`src/rtl/pkt_stream_arb_pkg.sv`:
```
// Shared types, default widths and the round-robin pick helper for pkt_stream_arbiter.
package pkt_stream_arb_pkg;

  localparam int DEF_DATA_WIDTH  = 512;
  localparam int DEF_NUM_IN      = 2;
  localparam int DEF_EMPTY_WIDTH = 6;
  localparam int DEF_CNT_WIDTH   = 16;
  localparam int MAX_IN          = 8;

  typedef enum logic {IDLE, LOCKED} state_t;

  typedef struct packed {
    logic       found;
    logic [2:0] idx;
  } pick_t;

  // First requester at or after rr_ptr, wrapping modulo num_in.
  function automatic pick_t rr_pick(input logic [MAX_IN-1:0] valid_sop,
                                    input logic [2:0]        rr_ptr,
                                    input int                num_in);
    pick_t p;
    int    idx;
    p   = '0;
    idx = 0;
    for (int i = 0; i < MAX_IN; i++) begin
      if (i < num_in) begin
        idx = (int'(rr_ptr) + i) % num_in;
        if (!p.found && valid_sop[idx]) begin
          p.found = 1'b1;
          p.idx   = 3'(idx);
        end
      end
    end
    return p;
  endfunction

endpackage

```
`src/rtl/pkt_stream_skid.sv`:
```
// Two-entry Avalon-ST skid buffer; all outputs come straight from registers.
module pkt_stream_skid #(
  parameter int WIDTH = 8
) (
  input  logic             clk,
  input  logic             reset,
  input  logic             in_valid,
  output logic             in_ready,
  input  logic [WIDTH-1:0] in_data,
  output logic             out_valid,
  input  logic             out_ready,
  output logic [WIDTH-1:0] out_data
);

  logic [WIDTH-1:0] mem [2];
  logic             wr_ptr;
  logic             rd_ptr;
  logic [1:0]       count;
  logic             push;
  logic             pop;

  assign in_ready  = (count != 2'd2);
  assign out_valid = (count != 2'd0);
  assign out_data  = mem[rd_ptr];
  assign push      = in_valid && in_ready;
  assign pop       = out_valid && out_ready;

  always_ff @(posedge clk) begin
    if (reset) begin
      wr_ptr <= 1'b0;
      rd_ptr <= 1'b0;
      count  <= 2'd0;
    end else begin
      if (push) begin
        mem[wr_ptr] <= in_data;
        wr_ptr      <= ~wr_ptr;
      end
      if (pop)
        rd_ptr <= ~rd_ptr;
      count <= count + 2'(push) - 2'(pop);
    end
  end

endmodule

```
`src/rtl/pkt_stream_arbiter.sv`:
```
// Packet-atomic round-robin arbiter merging NUM_IN Avalon-ST sources onto one stream.
// Define PKT_STREAM_ARB_OUT_REG_EN to register the merged stream through a 2-entry skid buffer.
module pkt_stream_arbiter
  import pkt_stream_arb_pkg::*;
#(
  parameter int DATA_WIDTH  = DEF_DATA_WIDTH,
  parameter int NUM_IN      = DEF_NUM_IN,
  parameter int EMPTY_WIDTH = DEF_EMPTY_WIDTH,
  parameter int CNT_WIDTH   = DEF_CNT_WIDTH
) (
  input  logic                        clk,
  input  logic                        reset,
  input  logic [NUM_IN-1:0]           in_valid,
  input  logic [NUM_IN-1:0]           in_sop,
  input  logic [NUM_IN-1:0]           in_eop,
  input  logic [NUM_IN-1:0]           in_error,
  input  logic [NUM_IN*EMPTY_WIDTH-1:0] in_empty,
  input  logic [NUM_IN*DATA_WIDTH-1:0]  in_data,
  output logic [NUM_IN-1:0]           in_ready,
  output logic                        out_valid,
  output logic                        out_sop,
  output logic                        out_eop,
  output logic                        out_error,
  output logic [EMPTY_WIDTH-1:0]      out_empty,
  output logic [DATA_WIDTH-1:0]       out_data,
  input  logic                        out_ready,
  output logic [NUM_IN-1:0]           o_grant,
  output logic                        o_busy,
  output logic [NUM_IN*CNT_WIDTH-1:0] o_pkt_cnt,
  output logic                        o_proto_err
);

  localparam int PTR_W = (NUM_IN > 1) ? $clog2(NUM_IN) : 1;

  state_t               state;
  logic [PTR_W-1:0]     rr_ptr;
  logic [PTR_W-1:0]     owner;
  logic [CNT_WIDTH-1:0] pkt_cnt [NUM_IN];

  logic [MAX_IN-1:0]    valid_sop;
  pick_t                pick;
  logic [PTR_W-1:0]     sel;
  logic [PTR_W-1:0]     next_ptr;
  logic                 active;
  logic                 fwd_ready;
  logic                 mux_valid;
  logic                 mux_sop;
  logic                 mux_eop;
  logic                 mux_error;
  logic [EMPTY_WIDTH-1:0] mux_empty;
  logic [DATA_WIDTH-1:0]  mux_data;
  logic                 xfer;
  logic                 err_event;

  // Selection: the locked owner wins outright, otherwise the round-robin candidate.
  always_comb begin
    valid_sop              = '0;
    valid_sop[NUM_IN-1:0]  = in_valid & in_sop;
    pick                   = rr_pick(valid_sop, 3'(rr_ptr), NUM_IN);
    if (state == LOCKED) begin
      sel    = owner;
      active = 1'b1;
    end else begin
      sel    = PTR_W'(pick.idx);
      active = pick.found;
    end
    next_ptr = (int'(sel) == NUM_IN - 1) ? '0 : sel + PTR_W'(1);
  end

  always_comb begin
    o_grant   = '0;
    in_ready  = '0;
    mux_valid = 1'b0;
    mux_sop   = in_sop[sel];
    mux_eop   = in_eop[sel];
    mux_error = in_error[sel];
    mux_empty = in_empty[int'(sel)*EMPTY_WIDTH +: EMPTY_WIDTH];
    mux_data  = in_data[int'(sel)*DATA_WIDTH +: DATA_WIDTH];
    if (active) begin
      o_grant[sel]  = 1'b1;
      in_ready[sel] = fwd_ready;
      mux_valid     = in_valid[sel];
    end
  end

  assign xfer      = mux_valid && fwd_ready;
  assign err_event = ((state == IDLE) && |(in_valid & ~in_sop)) ||
                     ((state == LOCKED) && in_valid[owner] && in_sop[owner]);

`ifdef PKT_STREAM_ARB_OUT_REG_EN
  localparam int PW = DATA_WIDTH + EMPTY_WIDTH + 3;
  logic [PW-1:0] skid_out;

  pkt_stream_skid #(.WIDTH(PW)) u_skid (
    .clk       (clk),
    .reset     (reset),
    .in_valid  (mux_valid),
    .in_ready  (fwd_ready),
    .in_data   ({mux_sop, mux_eop, mux_error, mux_empty, mux_data}),
    .out_valid (out_valid),
    .out_ready (out_ready),
    .out_data  (skid_out)
  );

  assign {out_sop, out_eop, out_error, out_empty, out_data} = skid_out;
`else
  assign fwd_ready = out_ready;
  assign out_valid = mux_valid;
  assign out_sop   = mux_sop;
  assign out_eop   = mux_eop;
  assign out_error = mux_error;
  assign out_empty = mux_empty;
  assign out_data  = mux_data;
`endif

  // Lock FSM; lock, pointer and counters all move on the input-side transfer.
  always_ff @(posedge clk) begin
    if (reset) begin
      state       <= IDLE;
      rr_ptr      <= '0;
      owner       <= '0;
      o_busy      <= 1'b0;
      o_proto_err <= 1'b0;
      for (int i = 0; i < NUM_IN; i++)
        pkt_cnt[i] <= '0;
    end else begin
      if (err_event)
        o_proto_err <= 1'b1;
      if (xfer) begin
        if (mux_eop) begin
          state        <= IDLE;
          o_busy       <= 1'b0;
          rr_ptr       <= next_ptr;
          pkt_cnt[sel] <= pkt_cnt[sel] + CNT_WIDTH'(1);
        end else if (state == IDLE) begin
          state  <= LOCKED;
          o_busy <= 1'b1;
          owner  <= sel;
        end
      end
    end
  end

  for (genvar g = 0; g < NUM_IN; g++) begin : g_cnt
    assign o_pkt_cnt[g*CNT_WIDTH +: CNT_WIDTH] = pkt_cnt[g];
  end

endmodule

```
`config.mk`:
```
export PLATFORM = asap7
export DESIGN_NAME = pkt_stream_arbiter
export DESIGN_NICKNAME = d
export VERILOG_FILES = /design/src/rtl/pkt_stream_arb_pkg.sv /design/src/rtl/pkt_stream_skid.sv /design/src/rtl/pkt_stream_arbiter.sv
export SDC_FILE = /design/constraint.sdc
export NUM_CORES = 1
export LEC_CHECK = 0
export BUFFER_PORTS_ARGS = -buffer_cell BUFx3_ASAP7_75t_R
export CELL_PAD_IN_SITES_DETAIL_PLACEMENT = 0
export CELL_PAD_IN_SITES_GLOBAL_PLACEMENT = 2
export CORE_AREA = 1 1 54.2 54.4
export CORNER = BC
export DETAILED_ROUTE_END_ITERATION = 8
export DIE_AREA = 0 0 55.2 55.4
export PLACE_DENSITY = 0.46
export SYNTH_ARGS = -nofsm -noshare
export SYNTH_HDL_FRONTEND = slang
export SYNTH_SLANG_ARGS = --single-unit
export TNS_END_PERCENT = 5
```
`constraint.sdc`:
```
# times in ps, capacitances in fF
create_clock -name clk -period 250 [get_ports clk]
set_input_delay 50 -clock clk [delete_from_list [all_inputs] [get_ports clk]]
set_output_delay 50 -clock clk [all_outputs]
set_load 1 [all_outputs]
```
Word-level counts from Yosys, hierarchy flattened
Memories as Yosys holds them, arrays and structs flattened.
Cells that the tools add are included.
{ "word_totals": {"n_memories": 1, "input_bits": 1047, "ram_bits": 32, "reg_bits": 5, "wordCells": 77} }
{ "op_classes": {"shift": 2, "n_mux": 39, "reduce_logical": 13, "n_lt_le_gt_ge": 5, "n_bitwise": 7, "n_eq_ne": 1, "mul": 1, "addsub": 3} }
{ "mem_list": {"columns": ["name", "depth", "word_bits", "read_ports", "rd_ports_with_merged_regs", "wr", "line_no", "source"], "rows": [
  ["pkt_cnt", 2, 16, 3, 0, 2, "pkt_stream_arbiter.sv:38", "logic [CNT_WIDTH-1:0] pkt_cnt [NUM_IN];"]
]} }
{ "op_table": {"columns": ["operator", "n"], "rows": [
  ["$shiftx 1024x11->512", 1],
  ["$mux 1", 32],
  ["$add 16x1->16 const B", 1],
  ["$mux 16", 1],
  ["$reduce_or 16->1", 1],
  ["$shiftx 12x5->6", 1],
  ["$mux 4", 2],
  ["$and 2x2->2", 3],
  ["$logic_and 1x1->1", 6],
  ["$lt 2x5->1 const B", 1],
  ["$lt 1x2->1 const B", 2],
  ["$lt 1x4->1 const B", 1],
  ["$mux 2", 2],
  ["$reduce_and 2->1", 2],
  ["$mul 1x2->3 const B", 1],
  ["$reduce_and 3->1", 1],
  ["$add 1x1->1 const B", 2],
  ["$bmux 1 s2", 1],
  ["$ne 2x2->1 const B", 1],
  ["$not 1->1", 2],
  ["$not 2->2", 1],
  ["$reduce_or 2->1", 1],
  ["$and 1x1->1 const A", 1],
  ["$demux 1 s1", 1],
  ["other kinds (3)", 3]
]} }

Depth between registers and ports, before layout
Gate-level depths: netlist of the first run.
{ "depth": {"word_depth": 17, "mapped_depth": 10, "ltp_nobuf": 7} }

Least setup slack after synthesis of the first run
OpenSTA, ideal clock, no wires.
{ "synth_path": {"kind": "input-to-output", "from": "input in_sop[0]", "to": "output out_data[363]", "stages": 8, "t_arrival_ps": 198.5, "path_slack_ps": 1.5, "cell_sequence": "AND3x1 OA21x2 BUFx6f INVx4 BUFx3 BUFx2 BUFx2 AO21x1"} }
{ "synth_via": {"elab_chain_cells": 9, "word_cells_on_any_way": 12, "cone_classes": "shift: 1; mux: 8; bitwise: 1; reduce/logical: 2"} }
{ "synth_lines": {"columns": ["element", "line_no", "source"], "rows": [
  ["start, declared", "pkt_stream_arbiter.sv:14", "input logic [NUM_IN-1:0] in_sop,"],
  ["$and 2x2->2 (*)", "pkt_stream_arbiter.sv:58", "valid_sop[NUM_IN-1:0] = in_valid & in_sop;"],
  ["$mux 1 (not written as such) (2 in a row)", "pkt_stream_arb_pkg.sv:28", "if (!p.found && valid_sop[idx]) begin"],
  ["$mux 4", "pkt_stream_arb_pkg.sv:28", null],
  ["$logic_not 1->1", "pkt_stream_arb_pkg.sv:28", null],
  ["$logic_and 1x1->1", "pkt_stream_arb_pkg.sv:28", null],
  ["$mux 4 (*)", "pkt_stream_arb_pkg.sv:28", null],
  ["$mux 1 (*)", "pkt_stream_arbiter.sv:60", "if (state == LOCKED) begin"],
  ["$shiftx 1024x11->512 (*)", "pkt_stream_arbiter.sv:78", "mux_data = in_data[int'(sel)*DATA_WIDTH +: DATA_WIDTH];"],
  ["end, declared", "pkt_stream_arbiter.sv:25", "output logic [DATA_WIDTH-1:0] out_data,"]
]} }
Mark *: on every way between the ends. The rest lies on a longest branch, timed or not. The select of a mux whose other input is x is not followed.

Final worst setup path of the first run
{ "layout_path": {"from": "register state", "to": "output out_data[284]"} }
{ "layout_via": {"elab_chain_cells": 2} }
{ "layout_lines": {"columns": ["element", "line_no", "source"], "rows": [
  ["start, declared", "pkt_stream_arbiter.sv:35", "state_t state;"],
  ["start signal, assigned", "pkt_stream_arbiter.sv:119", "state <= IDLE;"],
  ["start signal, assigned", "pkt_stream_arbiter.sv:131", "state <= IDLE;"],
  ["start signal, assigned", "pkt_stream_arbiter.sv:136", "state <= LOCKED;"],
  ["$mux 1", "pkt_stream_arbiter.sv:60", null],
  ["$shiftx 1024x11->512", "pkt_stream_arbiter.sv:78", null]
]} }
No other way between the ends.

==> out/results.tsv, run 1 <==
stage	metric	value	unit
outcome	status	finished with violations	
outcome	violations	setup timing	
detailed_routing	route.m4.wl	5.26	mm
setup_path	path_class	flop to output port	
place	hpwl	24.7	mm
logic_synthesis	async_flop_share	0	%
grt	grt_pass1_wl	30.7	mm
sta	hold_viol_final	0	
clock_tree	clockBufferDepth	2	
sta	fin_skew	2.38	ps
setup_path	cp.arrival	261	ps
final_layout	num-nets-final	4132	
grt	gr-usage-all-layers	9.84	%
logic_synthesis	synth_area_leader_cell	AO21x1	
setup_path	timing.critical_path.fanout_max	8	
logic_synthesis	syn-instance-count	1447	
detailed_routing	avgRoutedWirePerCell	7.20	µm
detailed_routing	wl	26.5	mm
final_layout	final_common_cell	BUFx3	
power_and_ir_drop	p_total	0.00292	W
setup_path	startpoint_type	flop	
detailed_routing	via_per_inst	6.65	
floorplan	rows	197	
final_layout	num_antenna_cells	0	
grt	grt-busiest-layer	M3	
sta	setup-violations-final	533	
place	io_buffers	1606	
detailed_routing	num_vias	24500	
sta	setup-tns-final	-26085	ps
logic_synthesis	syn_nets	2494	
logic_synthesis	synth.top_cell.area_share	35.8	%
grt	grt_use_m3	16.5	%
sta	max-slew-margin-rel	77.6	%
logic_synthesis	yosysUniqueCellTypes	39	
detailed_routing	drt-m2-wl	8.17	mm
logic_synthesis	yosysSeqAreaShare	7.95	%
worst_hold_path	hold_path_class	primary input to flop	
sta	worst_slack	-61.3	ps
detailed_routing	dr_wl_m3	10.1	mm
logic_synthesis	syn_area	136	µm²
sta	grt_setup_unrepaired	true	
detailed_routing	ant_nets	0	
clock_tree	clkSinkCount	37	
clock_tree	tritoncts	done	
sta	slew_viol_final	0	
detailed_routing	drt_iter0_markers	338	
logic_synthesis	synth-seq-cells	37	
floorplan	core	0.00283	mm²
logic_synthesis	ys.flop_type	DFFHQNx1	
grt	use_m2	16.5	%
clock_tree	cts_buffers	5	
grt	grt_pass1_vias	22200	
sta	tightest_slew	71.8	ps
power_and_ir_drop	power_per_cell_area	9240	mW/mm²
final_layout	mostFrequentLayoutCells	1652 x BUFx3, 542 x AO21x1, 467 x AND2x2	
clock_tree	htree_levels	2	
power_and_ir_drop	p_leak	248	nW
setup_path	end_kind	output port	
run	cap_violations	0	
logic_synthesis	avgSynthCellArea	0.0938	µm²
floorplan	chipHeight	55.4	µm
power_and_ir_drop	irDropWorstVdd	4090	µV
clock_tree	cts_hold_buf	0	
sta	fin_crit	311	ps
place	placed_area	296	µm²
grt	grt_max_degree	40	
setup_path	crit_required	200	ps
grt	use_m4	10.3	%
sta	fmax	3210	MHz
floorplan	start_util	4.80	%
logic_synthesis	yosysWarnings	1	
final_layout	stdcell_area	316	µm²
floorplan	die-area	0.00306	mm²
clock_tree	clk_latency	33	ps
sta	min_period_over_period	125	%
detailed_routing	drc	0	
grt	grt-ovfl-total	0	
place	routabilityCongestion	0.735	
floorplan	die_w	55.2	µm
place	pre_cts_ws	-64.7	ps
clock_tree	clkTransAtPathRegs	9	ps
final_layout	area.growth.synth_to_final	132	%
final_layout	drive_gt1_share	76.9	%
logic_synthesis	netlist_top_cells_area	AO21x1 36%, AND2x2 35%, DFFHQNx1 7.9%, BUFx2 5.5%, BUFx3 1.6%	
detailed_routing	drtPass1Iterations	5	
clock_tree	cts_root_buf	BUFx16f	
floorplan	io_pins	1607	
## kinds of logic after synthesis
| logic type | synth area share [%] |
|---|---|
| AO/OA/AOI/OAI | 40.8 |
| XOR/XNOR | 1.49 |
| buffers and inverters | 8.97 |
| flip-flops | 7.95 |
| AND/OR/NAND/NOR | 40.8 |
## metal layers
metal,vias up,share of wire (%)
M1,8156,-
M2,12600,31
M3,2617,38
M4,1089,20
M5,24,11
M6,6,0.37
M7,-,0
## stage by stage
step	cells	hold WS [ps]	utilization (%)
finish	3679	33.3	11.2
global route	3679	32.4	11.2
CTS	3666	31.4	11.0
detailed placement	3628	36.8	10.5
global placement	3628	36.6	10.5
floorplan	1447	35.2	-
## registers in the layout, indices dropped and copies added (netlist names)
signal,cells
rr_ptr,1
state,1
pkt_cnt,32
o_busy,1
owner,1
o_proto_err,1
## final timing paths
check	startpoint	end	slack (ps)	cells after the start
setup / recovery	state	out_data[284]	-61	10
hold / removal	reset	owner	33	2
setup reg to reg	state	pkt_cnt[0][8]	-11	11
hold reg to reg	o_busy	o_busy	37	1
## worst max-delay path, stage by stage, from the launching register on
cell      delay, ps
DFFHQNx1         43
OR2x2            22
OA21x2           17
BUFx6f           17
BUFx12f          18
BUFx12f          19
BUFx6f           14
BUFx4f           14
AND2x4           15
AO21x1           19
BUFx3            14
## cells in the mapped netlist, types with 4 or more instances
master and instances:
INVx1 39, BUFx3 25, OAI21x1 10, AND3x1 16, NAND3x1 4, AO221x1 9
AND2x2 537, NAND2x1 10, OR3x1 12, XNOR2x1 6, BUFx2 102, OA211x2 5
OR5x1 7, OR4x1 4, AOI21x1 4, AND4x1 4, NOR2x1 7, AO21x1 556
OA21x2 21, DFFHQNx1 37, BUFx6f 4
## repair_timing
item / CTS / global route
setup endpoints to repair: 555 / 544
gates cloned: 18 / 4
setup buffers: 12 / 12
resized for setup: 190 / 61
pin swaps: 11 / 28
## area by class of cell
class,instances,area (µm²)
inverters,41,1.95
clock buffers,6,2.04
clock inverters,2,0.175
multi-input cells,1237,117
repair buffers,1763,166
flip-flops and latches,37,10.8
well taps,593,17.3
fillers,11500,2510
## where the power goes
| part | switching [W] | internal (W) | total [W] |
|---|---|---|---|
| sequential | 0.00000645 | 0.000233 | 0.000240 |
| combinational | 0.000922 | 0.00140 | 0.00232 |
| clock | 0.000116 | 0.000240 | 0.000356 |
| total | 0.00104 | 0.00187 | 0.00292 |
Note: power is estimated with default switching activity, not from simulation.
==> run 2, diff against run 1 <==
Settings changed: CTS_BUF_LIST from default to BUFx8_ASAP7_75t_R.
==> out/results.tsv, run 2 (synthesis results as in run 1) <==
stage	metric	value	unit
outcome	status	finished with violations	
outcome	violations	setup timing	
sta	setup-violations-final	532	
final_layout	largest-register	pkt_cnt	
grt	grt_pass1_vias	22200	
sta	tightest_slew	70.6	ps
sta	max-slew-margin-rel	77.9	%
final_layout	num-nets-final	4132	
sta	setup-tns-final	-28892	ps
worst_hold_path	hold_path_class	primary input to flop	
setup_path	cp.arrival	267	ps
setup_path	crit_required	200	ps
grt	use_m4	10.3	%
detailed_routing	drc	0	
power_and_ir_drop	p_int	0.00173	W
setup_path	critPathMaxStageDelay	44	ps
place	placed_area	296	µm²
detailed_routing	drt_iter0_markers	353	
floorplan	start_util	4.80	%
clock_tree	clkSinkCount	37	
place	hpwl	24.7	mm
setup_path	path_class	flop to output port	
floorplan	die-area	0.00306	mm²
setup_path	crit_buf_inv	5	
setup_path	cp_top_family	buffers and inverters	
place	io_buffers	1606	
sta	fin_skew	2.49	ps
setup_path	crit_chain	OR2x2, OA21x2, BUFx6f, BUFx12f, BUFx12f, BUFx3, AND2x2, AO21x1, BUFx3	
run	cap_violations	0	
detailed_routing	drtPass1Iterations	5	
grt	grt_use_m3	16.5	%
grt	gr-usage-all-layers	9.84	%
final_layout	final_common_cell	BUFx3	
detailed_routing	wl	26.5	mm
clock_tree	cts_hold_buf	0	
final_layout	area.growth.synth_to_final	131	%
setup_path	startpoint_type	flop	
grt	use_m2	16.5	%
floorplan	io_pins	1607	
clock_tree	clockBufferDepth	2	
grt	grt_pass1_wl	30.7	mm
clock_tree	clk_latency	39	ps
clock_tree	cts_root_buf	BUFx8	
setup_path	timing.critical_path.fanout_max	8	
power_and_ir_drop	switching_share	37.4	%
place	pre_cts_ws	-64.7	ps
grt	grt-busiest-layer	M3	
final_layout	num_antenna_cells	0	
power_and_ir_drop	irDropWorstVdd	3050	µV
sta	min_period_over_period	127	%
detailed_routing	num_vias	24600	
floorplan	rows	197	
detailed_routing	via_per_inst	6.68	
clock_tree	htree_levels	2	
sta	fmax	3160	MHz
setup_path	end_kind	output port	
sta	grt_setup_unrepaired	true	
sta	hold_viol_final	0	
detailed_routing	ant_nets	0	
floorplan	chipHeight	55.4	µm
final_layout	drive_gt1_share	76.9	%
sta	worst_slack	-66.6	ps
final_layout	mostFrequentLayoutCells	1652 x BUFx3, 542 x AO21x1, 467 x AND2x2	
grt	grt-ovfl-total	0	
sta	slew_viol_final	0	
final_layout	largest_register_ffs	32	
power_and_ir_drop	p_switching	0.00103	W
floorplan	die_w	55.2	µm
power_and_ir_drop	clock_power_share	7.2	%
power_and_ir_drop	power_per_cell_area	8770	mW/mm²
clock_tree	clkTransAtPathRegs	13	ps
sta	fin_crit	317	ps
final_layout	stdcell_area	314	µm²
setup_path	crit_slowest_cell	DFFHQNx1	
clock_tree	tritoncts	done	
place	routabilityCongestion	0.735	
floorplan	core	0.00283	mm²
power_and_ir_drop	combPwrFrac	84.2	%
power_and_ir_drop	power_frac_seq	8.6	%
grt	grt_max_degree	40	
clock_tree	cts_buffers	5	
detailed_routing	avgRoutedWirePerCell	7.20	µm
power_and_ir_drop	p_leak	246	nW
run 2: power groups by stage:
stage | clock network, W | logic (W) | registers (W)
5_1_grt | 0.000209 | 0.00241 | 0.000238
3_5_place_dp | 0 | 0.00220 | 0.000246
6_report | 0.000197 | 0.00232 | 0.000238
2_1_floorplan | 0 | 0.000802 | 0.000244
3_3_place_gp | 0 | 0.00221 | 0.000246
4_1_cts | 0.000201 | 0.00232 | 0.000239
run 2: final timing paths:
check,end,start,slack [ps],depth (start not counted)
worst max-delay path,out_data[413],state,-67,9
worst min register to register,o_busy,o_busy,37,1
worst max register to register,pkt_cnt[0][11],state,-10,11
worst min-delay path,owner,reset,28,2
run 2: what timing repair did:
item	CTS	global route
pin swaps	11	29
resized for setup	190	59
endpoints found under the setup margin	553	544
setup buffers	12	12
endpoints found under the hold margin	0	0
gates cloned	18	4
run 2: stage by stage:
step	util, %	hold slack [ps]	cells	total power (W)
floorplan	-	35.2	1447	0.00105
global placement	10.5	36.6	3628	0.00245
detailed placement	10.5	36.8	3628	0.00244
CTS	11.0	26.2	3666	0.00276
global route	11.1	27.1	3679	0.00286
finish	11.1	27.8	3679	0.00275
run 2: cell type report:
class,instances,area (µm²)
clock buffer,5,0.875
clock inverter,3,0.262
fill,11500,2510
inverter,41,1.95
multi-input combinational,1237,117
sequential,37,10.8
tap,593,17.3
timing repair buffer,1763,166
run 2: routing by layer:
metal | vias up | wire [µm]
M7 | - | 0
M6 | 6 | 98
M5 | 30 | 2850
M4 | 1109 | 5260
M3 | 2638 | 10100
M2 | 12600 | 8170
M1 | 8157 | -
run 2: worst reg2reg max path, stage delays in order (launching register included):
cell	delay, ps
DFFHQNx1	45
OR2x2	21
OA21x2	21
BUFx6f	19
BUFx6f	13
BUFx6f	12
BUFx12f	16
OAI21x1	24
BUFx6f	20
OA211x2	31
XNOR2x1	18
OA21x2	18
==> run 3, diff against run 2 <==
==> constraint.sdc (replaced) <==
# times in ps, capacitances in fF
create_clock -name clk -period 250 [get_ports clk]
set_input_delay 50 -clock clk [delete_from_list [all_inputs] [get_ports clk]]
set_output_delay 50 -clock clk [all_outputs]
set_load 10 [all_outputs]
==> out/results.tsv, run 3 (synthesis results as in run 1) <==
stage	metric	value	unit
outcome	status	finished with violations	
outcome	violations	setup timing	
final_layout	num_antenna_cells	0	
floorplan	die_w	55.2	µm
setup_path	crit_required	200	ps
grt	grt_pass1_vias	22000	
clock_tree	htree_levels	2	
clock_tree	cts_hold_buf	0	
sta	fin_skew	4.05	ps
sta	tightest_slew	76.4	ps
floorplan	chipHeight	55.4	µm
place	io_buffers	1606	
power_and_ir_drop	p_switching	0.00207	W
sta	hold_viol_final	0	
detailed_routing	route.m4.wl	5.68	mm
grt	grt_max_degree	54	
clock_tree	clk_latency	41	ps
setup_path	cp.arrival	287	ps
setup_path	path_class	flop to output port	
power_and_ir_drop	irDropWorstVdd	2800	µV
run	cap_violations	0	
sta	fin_hold_ws	28.3	ps
floorplan	core	0.00283	mm²
detailed_routing	drtPass1Iterations	4	
detailed_routing	ant_nets	0	
detailed_routing	via_per_inst	6.83	
final_layout	largest-register	pkt_cnt	
final_layout	largest_register_ffs	32	
final_layout	final_common_cell	BUFx3	
clock_tree	tritoncts	done	
power_and_ir_drop	switching_share	53.8	%
final_layout	mostFrequentLayoutCells	1461 x BUFx3, 510 x AND2x2, 502 x AO21x1	
setup_path	crit_path_start	state	
sta	fmax	2960	MHz
clock_tree	cts_buffers	5	
sta	fin_crit	337	ps
floorplan	start_util	4.80	%
final_layout	num-nets-final	4121	
worst_hold_path	hold_path_class	primary input to flop	
power_and_ir_drop	combPwrFrac	88.8	%
power_and_ir_drop	p_leak	242	nW
power_and_ir_drop	power_per_cell_area	12200	mW/mm²
floorplan	die-area	0.00306	mm²
setup_path	end_kind	output port	
power_and_ir_drop	clock_power_share	5.0	%
place	hpwl	25.4	mm
sta	min_period_over_period	135	%
detailed_routing	avgRoutedWirePerCell	7.40	µm
worst_hold_path	min_from	reset	
final_layout	drive_gt1_share	78.0	%
setup_path	r2r-start	state	
sta	setup-tns-final	-35931	ps
detailed_routing	num_vias	25000	
setup_path	timing.critical_path.fanout_max	13	
grt	gr-usage-all-layers	10.0	%
grt	grt_pass1_wl	31.1	mm
power_and_ir_drop	power_frac_seq	6.2	%
detailed_routing	wl	27.1	mm
detailed_routing	dr_wl_m3	9.74	mm
grt	grt-ovfl-total	0	
sta	worst_slack	-87.5	ps
setup_path	startpoint_type	flop	
clock_tree	clkSinkCount	37	
place	routabilityCongestion	0.726	
power_and_ir_drop	p_int	0.00178	W
floorplan	rows	197	
floorplan	io_pins	1607	
sta	max-slew-margin-rel	76.1	%
final_layout	post-route-util	11.2	%
clock_tree	clockBufferDepth	2	
detailed_routing	drt-m2-wl	8.26	mm
sta	grt_setup_unrepaired	true	
detailed_routing	drc	0	
place	placed_area	296	µm²
final_layout	area.growth.synth_to_final	133	%
sta	slew_viol_final	0	
final_layout	stdcell_area	316	µm²
clock_tree	cts_root_buf	BUFx8	
sta	setup-violations-final	556	
clock_tree	clkTransAtPathRegs	13	ps
detailed_routing	drt_iter0_markers	386	
-- run 3: cell types whose count changed in the layout (fill, tap and decap cells not counted), moves of 2 or more --
cell | previous run | this run
AND2x4 | 72 | 29
BUFx3 | 1652 | 1461
BUFx12f | 45 | 29
AO21x2 | 16 | 56
AND2x2 | 467 | 510
BUFx10 | 0 | 2
BUFx6f | 62 | 119
BUFx4f | 2 | 136
AO21x1 | 542 | 502
-- run 3: power by group through the flow --
stage	registers (W)	logic, W	clock network [W]
2_1_floorplan	0.000244	0.00183	0
3_3_place_gp	0.000246	0.00327	0
3_5_place_dp	0.000246	0.00326	0
4_1_cts	0.000239	0.00333	0.000191
5_1_grt	0.000238	0.00351	0.000198
6_report	0.000238	0.00342	0.000191
-- run 3: worst max-delay path: stages, from the launching register on --
cell,delay [ps]
DFFHQNx1,46
OR2x2,22
OA21x2,17
BUFx3,21
BUFx12f,22
BUFx12f,18
BUFx6f,17
AND2x2,22
AO21x2,22
BUFx4f,19
-- run 3: layout make-up --
cell class,instances,area (µm²)
flip-flops and latches,37,10.8
fillers,11600,2510
clock inverters,3,0.204
repair buffers,1752,170
inverters,41,1.95
well taps,593,17.3
multi-input cells,1237,115
clock buffers,5,0.875
-- run 3: timing repair --
action,CTS,global route
cloned,2,12
setup buffers,2,22
gates resized for setup,155,294
endpoints found under the setup margin,555,556
pin swaps,7,18
-- run 3: final timing paths --
kind              slack (ps)  cells after the start       endpoint
setup / recovery         -87                      9  out_data[375]
setup reg to reg         -29                      9  pkt_cnt[1][4]
hold reg to reg           39                      1         o_busy
hold / removal            28                      2          owner
-- run 3: metal layers --
layer | vias up | global-route usage [%] | part of all wire [%]
M4 | 1005 | 11.1 | 21
M3 | 2787 | 15.6 | 36
M7 | - | 0 | 0.026
M6 | 4 | 0.283 | 0.32
M1 | 8134 | - | -
M2 | 13100 | 16.8 | 30
M5 | 30 | 7.15 | 12
-- run 3: through the flow --
step	setup slack, ps	instances	total power, W
6_report	-87.5	3668	0.00385
5_1_grt	-94.0	3668	0.00395
4_1_cts	-78.5	3636	0.00376
3_5_place_dp	-64.3	3624	0.00351
3_3_place_gp	-63.2	3624	0.00351
2_1_floorplan	-18.4	1447	0.00208
